[src/rtl/reaction_det.sv]
// rtl/reaction_det.sv - reaction-test receiver: target latch, key debounce, ms reaction timer
module reaction_det #(
  parameter int CLK_HZ     = 12_000_000,
  parameter int DEB_MS     = 10,
  parameter int TIMEOUT_MS = 9999
) (
  input  logic        clk,
  input  logic        rst_n,
  input  logic        det_start,
  input  logic [7:0]  led,
  input  logic [7:0]  key_n,
  output logic        busy,
  output logic        done,
  output logic        hit,
  output logic        miss,
  output logic        timeout,
  output logic [13:0] react_ms
);

  localparam int TICK_DIV = CLK_HZ / 1000;
  localparam int DIV_W    = $clog2(TICK_DIV + 1);
  localparam int DEB_W    = $clog2(DEB_MS + 1);
  localparam logic [DIV_W-1:0] DIV_LAST = DIV_W'(TICK_DIV - 1);
  localparam logic [DEB_W-1:0] DEB_LAST = DEB_W'(DEB_MS - 1);
  localparam logic [13:0]      TO_MS    = 14'(TIMEOUT_MS);

  typedef enum logic [1:0] {IDLE, MEASURE, DONE} state_t;

  state_t           state, state_nx;
  logic [7:0]       key_s1, key_s2, key_smp, key_db, key_db_d, new_press, pressed;
  logic [7:0]       target, target_nx;
  logic [13:0]      react_nx;
  logic             hit_nx, miss_nx, to_nx, done_nx;
  logic [DIV_W-1:0] div_cnt;
  logic [DEB_W-1:0] deb_cnt;
  logic             ms_tick, deb_tick;

  assign pressed   = ~key_s2;
  assign ms_tick   = (div_cnt == DIV_LAST);
  assign deb_tick  = ms_tick && (deb_cnt == DEB_LAST);
  assign new_press = key_db & ~key_db_d;
  assign busy      = (state == MEASURE);

  always_ff @(posedge clk or negedge rst_n) begin
    if (!rst_n) begin
      key_s1 <= 8'hFF;
      key_s2 <= 8'hFF;
    end else begin
      key_s1 <= key_n;
      key_s2 <= key_s1;
    end
  end

  // The ms phase is realigned on det_start so the first tick lands one full ms into the window.
  always_ff @(posedge clk or negedge rst_n) begin
    if (!rst_n) begin
      div_cnt <= '0;
      deb_cnt <= '0;
    end else begin
      if (det_start || ms_tick) div_cnt <= '0;
      else                      div_cnt <= div_cnt + 1'b1;
      if (ms_tick) deb_cnt <= deb_tick ? '0 : deb_cnt + 1'b1;
    end
  end

  always_ff @(posedge clk or negedge rst_n) begin
    if (!rst_n) begin
      key_smp  <= '0;
      key_db   <= '0;
      key_db_d <= '0;
    end else begin
      key_db_d <= key_db;
      if (deb_tick) begin
        key_smp <= pressed;
        if (pressed == key_smp) key_db <= key_smp;
      end
    end
  end

  always_ff @(posedge clk or negedge rst_n) begin
    if (!rst_n) begin
      state    <= IDLE;
      target   <= '0;
      react_ms <= '0;
      hit      <= 1'b0;
      miss     <= 1'b0;
      timeout  <= 1'b0;
      done     <= 1'b0;
    end else begin
      state    <= state_nx;
      target   <= target_nx;
      react_ms <= react_nx;
      hit      <= hit_nx;
      miss     <= miss_nx;
      timeout  <= to_nx;
      done     <= done_nx;
    end
  end

  always_comb begin
    state_nx  = state;
    target_nx = target;
    react_nx  = react_ms;
    hit_nx    = hit;
    miss_nx   = miss;
    to_nx     = timeout;
    done_nx   = 1'b0;
    if (det_start) begin
      target_nx = led;
      react_nx  = '0;
      hit_nx    = 1'b0;
      miss_nx   = 1'b0;
      to_nx     = 1'b0;
      state_nx  = (led != 8'h00) ? MEASURE : IDLE;
    end else if (state == MEASURE) begin
      if (new_press != 8'h00) begin
        // Whole debounced set is compared, so simultaneous extra keys count as a miss.
        hit_nx   = (key_db == target);
        miss_nx  = (key_db != target);
        done_nx  = 1'b1;
        state_nx = DONE;
        if (ms_tick && react_ms != TO_MS) react_nx = react_ms + 14'd1;
      end else if (ms_tick) begin
        if (react_ms == TO_MS) begin
          to_nx    = 1'b1;
          done_nx  = 1'b1;
          state_nx = DONE;
        end else begin
          react_nx = react_ms + 14'd1;
        end
      end
    end
  end

endmodule

[config.mk]
export PLATFORM = ihp-sg13g2
export DESIGN_NAME = reaction_det
export DESIGN_NICKNAME = d
export VERILOG_FILES = /design/src/rtl/reaction_det.sv
export SDC_FILE = /design/constraint.sdc
export NUM_CORES = 1
export LEC_CHECK = 0
export BUFFER_PORTS_ARGS = -buffer_cell sg13g2_buf_1
export CELL_PAD_IN_SITES_DETAIL_PLACEMENT = 0
export CELL_PAD_IN_SITES_GLOBAL_PLACEMENT = 1
export CORE_UTILIZATION = 44
export DETAILED_ROUTE_END_ITERATION = 10
export PLACE_DENSITY_LB_ADDON = 0.15
export SYNTH_ARGS = -nofsm -noshare
export SYNTH_HDL_FRONTEND = slang
export SYNTH_SLANG_ARGS = --single-unit
[constraint.sdc]
create_clock -name clk -period 1.2 [get_ports clk]
set_input_delay 0.24 -clock clk [delete_from_list [all_inputs] [get_ports clk]]
set_output_delay 0.24 -clock clk [all_outputs]
set_load 0.02 [all_outputs]
==> impl_results.md, run 1 <==
* Result of the run: complete, but fails checks
* Violated checks: max-fanout violations
* List of cells traversed by the critical path: buf_1 -> and4_1 -> nand3_1 -> nor3_2 -> nand3_1 -> buf_8 -> mux2_1
* Layout cell share with drive strength beyond 1 at 0.155
* GP Congestion at 0.491
* Total Routed Length at 10200 um
* Total core area at 15000 sq um
* Final Max Tran Viols at 0
* Share of the core filled with cells at 0.559
* Cells taking the most area after synthesis: sg13g2_dfrbpq_1 61%, sg13g2_mux2_1 6.6%, sg13g2_xor2_1 4.6%, sg13g2_nor2_1 3.6%, sg13g2_mux2_2 2.3%
* Global-route wire length before repair at 16500 um
* Count of placed standard cells in the final layout, fillers left out at approximately 470
* Worst Min Path Start: led[1]
* Worst reg-to-reg path cell count at 7
* Setup tns final at 0 ns
* Synthesized area divided by synthesized cell count at 20.8 sq um
* R2R Path End: key_db[7]
* CTS Buffer Depth at 2
* H-tree Lvls at 4
* Slowest stage cell on the critical path: sg13g2_dfrbpq_2
* Most used standard cells in the synthesized netlist: 86 x sg13g2_dfrbpq_1, 34 x sg13g2_nor2_1, 29 x sg13g2_inv_1
* Count of cell instances traversed by the critical path at 7
* Port Buffers at 37
* Drt first pass iters at 4
* DRC marker count from the first detailed-route iteration at 121
* Proportion of power drawn by flip-flops and latches at 0.667
* Count of maximum capacitance violations at 0
* Num Clock Sinks at 86
* Count of yosys warnings during synthesis at 1
* Synth Net Count at 349
* Number of buffers added by the clock tree synthesis step at 17
* Latest clock arrival within the worst-skew pair at between 0.3 and 0.4 ns
* Master cell of the clock root buffer: sg13g2_buf_4
* Worst ir drop on vdd at 0.0119 V
* Buffers and inverters on the worst path at 2
* Net Switching at 0.000861 W
* Cell with the most instances after synthesis: sg13g2_dfrbpq_1
* Critical path startpoint category: flip-flop
* Vertical die dimension at around 160 um
* Total congestion overflow at 0
* Arrival time worst endpoint at 1.41 ns
* Number of tapcells at 0
* Cell repeated most along the worst path: sg13g2_nand3_1
* RSZ-0062 raised after global routing: yes
* Least setup slack across all paths after layout at 0.00195 ns
* DRC violation count after routing at 0
* F_max at roughly 830 MHz
* Antenna Violating Nets Remaining at 0
* Layout-stage area growth over the synthesis result at 22.3%
* Fraction of the cycle the final worst path needs at 0.998
* Clock tree skew after final layout at 0.00480 ns
* Critical Path Start: div_cnt[1]
* Cell type with the largest total area after synthesis: sg13g2_dfrbpq_1
* Cell internal pwr at 0.00504 W
* Mapped cell area at 6870 sq um
* Share of power burned in combinational logic at 0.033
* Headroom to the max-slew limit at 0.901
* Final setup vio count at 0
* Crit path kind: flip-flop to flip-flop
* Die Area at 25600 sq um
* Critical path's largest stage delay at around 0.19 ns
* Register bit total from synthesis at 86
* Primary FF master, synth: sg13g2_dfrbpq_1
* Worst endpoint required time at 1.41 ns
* Areal power density over the cells at 702 nW/um^2
* Leakage at approximately 460 nW
* Worst-Margin Slew at between 0.2 and 0.25 ns
* Worst Setup Slack post-DPL at -0.00502 ns
* Category of the worst setup path capture point: flip-flop
* HPWL after detailed placement at 7510 um
* Average wire length per cell after detail routing at 22.0 um
* Number of global-route vias before repair at 2676
* Number of antenna violations at the first check in global routing at 0
* Cell count after synthesis at 330
* Total placed cells including tap cells at 420
* Clock tree from TritonCTS: done
* Nets at between 400 and 500
* Fraction of power spent switching nets at 0.146
* Die X at 160 um
* Initial Utilization at 0.457
* Max-fanout violation count at 1
* Top fanout value on the critical path at 8
* Total number of vias at 2594
* Share of Yosys cell area claimed by the top area cell type at 0.613
* Clock power frac at 0.300
* Largest net degree at the start of global routing at 17
* Hold violation count in the final report at 0
* R2R setup slack at about 0.0019 ns
* Top-level I/O count at 38
* Overall global routing resource usage at 0.0560
* Termination of the worst setup path: key_db[7]
* Sequential share of the synthesized area at 0.613
* Unique masters post-synth at 30
* Clock-pin transition on the worst setup and hold timing paths at 0.04 ns
* Critical R2R Launch: div_cnt[1]
* Worst hold path type: input port to flip-flop
* Top Family by Delay on Critical Path: simple AND/OR/NAND/NOR gates
* Minimum period implied by the final worst setup slack at between 1 and 1.5 ns
* Diode insertion count for antenna repair at 0
* Number of placement rows at 32
* Vias per cell at 5.58
layout make-up:
type / count / area [sq um]
Clock buffer: 17 / 392
Fill cell: 806 / 6640
Clock inverter: 10 / 54.4
Sequential cell: 86 / 4220
Inverter: 29 / 163
Timing Repair Buffer: 115 / 1030
Multi-Input combinational cell: 208 / 2550
registers in the layout, indices dropped and copies added, names as in the netlist:
name and cells:
deb_cnt 4, div_cnt 14, done 1, hit 1
key_db 8, key_db_d 8, key_s1 8, key_s2 8
key_smp 8, miss 1, react_ms 14, state 2
target 8, timeout 1
stage by stage:
stage	total power [W]	hold slack, ns	instance area [sq um]
floorplan	0.00405	0.184	6950
global placement	0.00414	0.184	7670
detailed placement	0.00415	0.184	7670
CTS	0.00594	0.0960	8260
global route	0.00608	0.0790	8400
finish	0.00590	0.108	8400
power groups by stage:
stage	clock network [W]	registers [W]	logic, W
6_report	0.00177	0.00394	0.000196
5_1_grt	0.00193	0.00394	0.000220
4_1_cts	0.00181	0.00393	0.000191
3_5_place_dp	0	0.00397	0.000173
3_3_place_gp	0	0.00397	0.000171
2_1_floorplan	0	0.00397	0.0000732
worst min path at each step:
stage,slack [ns],to,cells past startpoint
2_1_floorplan,0.18,key_s2[0],0
5_1_grt,0.08,target[2],2
4_1_cts,0.1,target[1],2
3_3_place_gp,0.18,key_s2[2],0
6_report,0.11,target[1],2
3_5_place_dp,0.18,key_s2[3],0
layout by cell type (no fill, tap or decap), types with 4 or more instances in the layout:
master,netlist,layout
sg13g2_a21o_1,4,4
sg13g2_a21oi_1,11,11
sg13g2_a22oi_1,5,5
sg13g2_buf_1,5,86
sg13g2_buf_2,1,13
sg13g2_buf_4,1,5
sg13g2_buf_8,0,20
sg13g2_dfrbpq_1,86,81
sg13g2_dfrbpq_2,0,5
sg13g2_dlygate4sd3_1,0,8
sg13g2_inv_1,29,38
sg13g2_mux2_1,25,25
sg13g2_mux2_2,8,8
sg13g2_nand2_1,12,10
sg13g2_nand3_1,12,12
sg13g2_nand4_1,10,10
sg13g2_nor2_1,34,33
sg13g2_nor2b_1,4,4
sg13g2_nor3_2,2,8
sg13g2_nor4_1,11,7
sg13g2_nor4_2,0,4
sg13g2_o21ai_1,9,9
sg13g2_or3_1,4,4
sg13g2_xnor2_1,9,9
sg13g2_xor2_1,22,22
routing by layer:
| layer | part of all wire | routed length (um) | vias up | track usage |
|---|---|---|---|---|
| Metal5 | 0 | 0 | - | 0 |
| Metal4 | 0.0048 | 49 | 0 | 0 |
| Metal3 | 0.47 | 4800 | 17 | 0.0946 |
| Metal2 | 0.53 | 5370 | 1111 | 0.134 |
| Metal1 | - | - | 1466 | - |
cells by family after synthesis:
logic type | Yosys count | synth area share
compound gates | 29 | 0.0417
xor+xnor | 31 | 0.0655
buf+inv | 36 | 0.0317
flops | 86 | 0.613
mux | 33 | 0.0893
simple gates | 115 | 0.158
repair_timing:
item / in CTS / in global routing
resized for setup: 4 / 17
setup endpoints to repair: 9 / 46
pin swaps: 0 / 15
setup buffers: 0 / 10
gates cloned: 0 / 0
hold buffers: 8 / 0
endpoints found under the hold margin: 8 / 0
No activity file was read; power rests on OpenSTA's default activity.
==> run 2, diff against run 1 <==
--- a/config.mk
+++ b/config.mk
@@ -6,9 +6,8 @@
 export NUM_CORES = 1
 export LEC_CHECK = 0
 export BUFFER_PORTS_ARGS = -buffer_cell sg13g2_buf_1
-export CELL_PAD_IN_SITES_DETAIL_PLACEMENT = 0
-export CELL_PAD_IN_SITES_GLOBAL_PLACEMENT = 1
-export CORE_UTILIZATION = 44
+export CORE_MARGIN = 30
+export CORE_UTILIZATION = 52
 export DETAILED_ROUTE_END_ITERATION = 10
 export PLACE_DENSITY_LB_ADDON = 0.15
 export SYNTH_ARGS = -nofsm -noshare
==> constraint.sdc (replaced) <==
create_clock -name clk -period 1.1 [get_ports clk]
set_input_delay 0.22 -clock clk [delete_from_list [all_inputs] [get_ports clk]]
set_output_delay 0.22 -clock clk [all_outputs]
set_load 0.02 [all_outputs]
==> run 2 against run 1 <==
Effect of this change:
- the run ends with max-fanout violations, negative setup slack unresolved
- via count grew 5.9%
- sequential share of layout area shrank 2.5 points
- first-iteration DRC count shrank 19%
- global-route usage shrank 0.73 points
- sequential cell count is the same
- highest routed layer unchanged
==> impl_results.md, run 2 (same netlist as run 1, synthesis figures left out) <==
* Result of the run: complete, but fails checks
* Violated checks: max-fanout violations, negative setup slack
* Final Max Tran Viols at 0 (unchanged)
* Critical path startpoint category: flip-flop
* Worst-Margin Slew at 0.322 ns (+0.0736 ns)
* Hold violation count in the final report at 0 (unchanged)
* Die X at 175 um (+9.4%)
* Total number of vias at 2747 (+5.9%)
* Number of antenna violations at the first check in global routing at 0 (unchanged)
* Number of buffers added by the clock tree synthesis step at 17 (unchanged)
* Drt first pass iters at 4 (unchanged)
* F_max at 874 MHz (+4.7%)
* Nets at 499 (+4.8%)
* Layout cell share with drive strength beyond 1 at 0.205 (+0.0500)
* Critical R2R Launch: div_cnt[3]
* Total placed cells including tap cells at 434 (+3.3%)
* Count of placed standard cells in the final layout, fillers left out at 493 (+6.0%)
* Multi-input combinational cell area at 2570 sq um (+1.1%)
* H-tree Lvls at 4 (unchanged)
* Register cell area after layout at 4240 sq um (+0.43%)
* GP Congestion at 0.519 (+5.7%)
* Top fanout value on the critical path at 8 (unchanged)
* Number of tapcells at 0 (unchanged)
* Minimum period implied by the final worst setup slack at 1.14 ns (-0.0541 ns)
* Vias per cell at 5.57 (-0.12%)
* Arrival time worst endpoint at 1.36 ns (-0.05 ns)
* Number of placement rows at 30 (-6.3%)
* Leakage at 315 nW (-32%)
* Fraction of the cycle the final worst path needs at 1.04 (+0.0415)
* HPWL after detailed placement at 8140 um (+8.4%)
* Clock-pin transition on the worst setup and hold timing paths at 0.03 ns (about the same)
* Total congestion overflow at 0 (unchanged)
* Average wire length per cell after detail routing at 21.7 um (-1.1%)
* Min-Delay Path Depth at 2 (unchanged)
* R2R setup slack at -0.04 ns (-0.05 ns)
* RSZ-0062 raised after global routing: yes
* Final setup vio count at 16 (+16)
* Number of global-route vias before repair at 2814 (+5.2%)
* Hold_ws at 0.0873 ns (-0.0212 ns)
* Vertical die dimension at 175 um (+9.4%)
* Layout-stage area growth over the synthesis result at 29.2%
* Total core area at 13000 sq um (-14%)
* Antenna Violating Nets Remaining at 0 (unchanged)
* Max-fanout violation count at 1 (unchanged)
* CTS Buffer Depth at 2 (unchanged)
* Top-level I/O count at 38 (unchanged)
* Master cell of the clock root buffer: sg13g2_buf_4
* R2R Path End: react_ms[3]
* DRC marker count from the first detailed-route iteration at 98 (-19%)
* Areal power density over the cells at 735 nW/um^2 (+4.6%)
* Commonest cells after routing, fill and taps aside: 101 x sg13g2_buf_1, 71 x sg13g2_dfrbpq_1, 38 x sg13g2_inv_1, 34 x sg13g2_buf_8, 30 x sg13g2_nor2_1
* Headroom to the max-slew limit at 0.872 (-0.0293)
* Number of fill cells in the layout at 610 (-24%)
* Crit path kind: flip-flop to flip-flop
* Clock tree from TritonCTS: done
* Clock tree skew after final layout at 0.00507 ns (+0.000273 ns)
* Latest clock arrival within the worst-skew pair at 0.33 ns (about the same)
* Global-route wire length before repair at 17200 um (+4.2%)
* Category of the worst setup path capture point: flip-flop
* Most common cell after layout, fill and taps aside: sg13g2_buf_1
* Total Routed Length at 10700 um (+4.9%)
* Least setup slack across all paths after layout at -0.0439 ns (-0.0459 ns)
* Registers with the most flip-flops: div_cnt (14), react_ms (14)
* Port Buffers at 37 (unchanged)
* Endpoint of the worst hold-timing path: target[5]
* Initial Utilization at 0.530 (+0.0734)
* Count of maximum capacitance violations at 0 (unchanged)
* DRC violation count after routing at 0 (unchanged)
* Worst endpoint required time at 1.32 ns (-0.09 ns)
* Overall global routing resource usage at 0.0487 (-0.00735)
* Num Clock Sinks at 86 (unchanged)
* Worst hold path type: input port to flip-flop
* Largest net degree at the start of global routing at 17 (unchanged)
* Diode insertion count for antenna repair at 0 (unchanged)
* Worst Min Path Start: led[5]
* Die Area at 30600 sq um (+20%)
* Worst reg-to-reg path cell count at 6 (-1)
* Worst ir drop on vdd at 0.00956 V (-20%)
* Worst Setup Slack post-DPL at -0.0435 ns (-0.0385 ns)
[run 2: cell types whose count changed in the layout (fill, tap and decap cells not counted), sizes merged]
cell / previous run / this run
buf: 124 / 152
[run 2: layout make-up]
type | instances | area share
clock buffer | 22 | 0.0483
inverter | 29 | 0.0184
multi-input combinational | 208 | 0.290
timing repair buffer | 138 | 0.159
sequential | 86 | 0.478
clock inverter | 10 | 0.00613
[run 2: where the power goes]
| part | switching [W] | internal [W] |
|---|---|---|
| combinational | 0.000113 | 0.000130 |
| sequential | 0.0000234 | 0.00427 |
| clock | 0.000802 | 0.00117 |
[run 2: what timing repair did]
action	4_1_cts	5_1_grt
pin swaps	8	25
endpoints found under the hold margin	8	0
gates cloned	0	0
endpoints found under the setup margin	33	51
setup buffers	6	18
hold buffers	8	0
gates resized for setup	12	24
[run 2: how the worst max path moves through the flow]
stage,from,endpoint,slack [ns]
detailed placement,react_ms[3],state[1],-0.04
finish,div_cnt[3],react_ms[3],-0.04
global placement,react_ms[3],timeout,-0.04
global route,div_cnt[3],react_ms[3],-0.12
CTS,div_cnt[3],react_ms[3],-0.04
floorplan,div_cnt[5],key_db[1],-0.16
[run 2: per-stage QoR]
step,utilization,power [W],instance area (sq um),TNS [ns]
3_3_place_gp,0.615,0.00455,7960,-0.176
4_1_cts,0.670,0.00657,8680,-0.443
3_5_place_dp,0.615,0.00456,7960,-0.518
5_1_grt,0.685,0.00672,8870,-2.67
6_report,0.685,0.00652,8870,-0.278
2_1_floorplan,-,0.00442,6980,-2.11
[run 2: critical path: stages, from the launching register on]
cell             delay [ns]
sg13g2_dfrbpq_2        0.19
sg13g2_nand4_1         0.16
sg13g2_nor3_2          0.12
sg13g2_nand2_2         0.11
sg13g2_buf_8           0.11
sg13g2_nor4_2          0.15
sg13g2_mux2_1          0.19
[run 2: per-layer routing]
metal	track usage	up-vias	share of wire	wire length, um
Metal5	0	-	0	0
Metal4	0	0	0.018	192
Metal3	0.0864	43	0.46	4940
Metal2	0.111	1192	0.52	5580
Metal1	-	1512	-	-
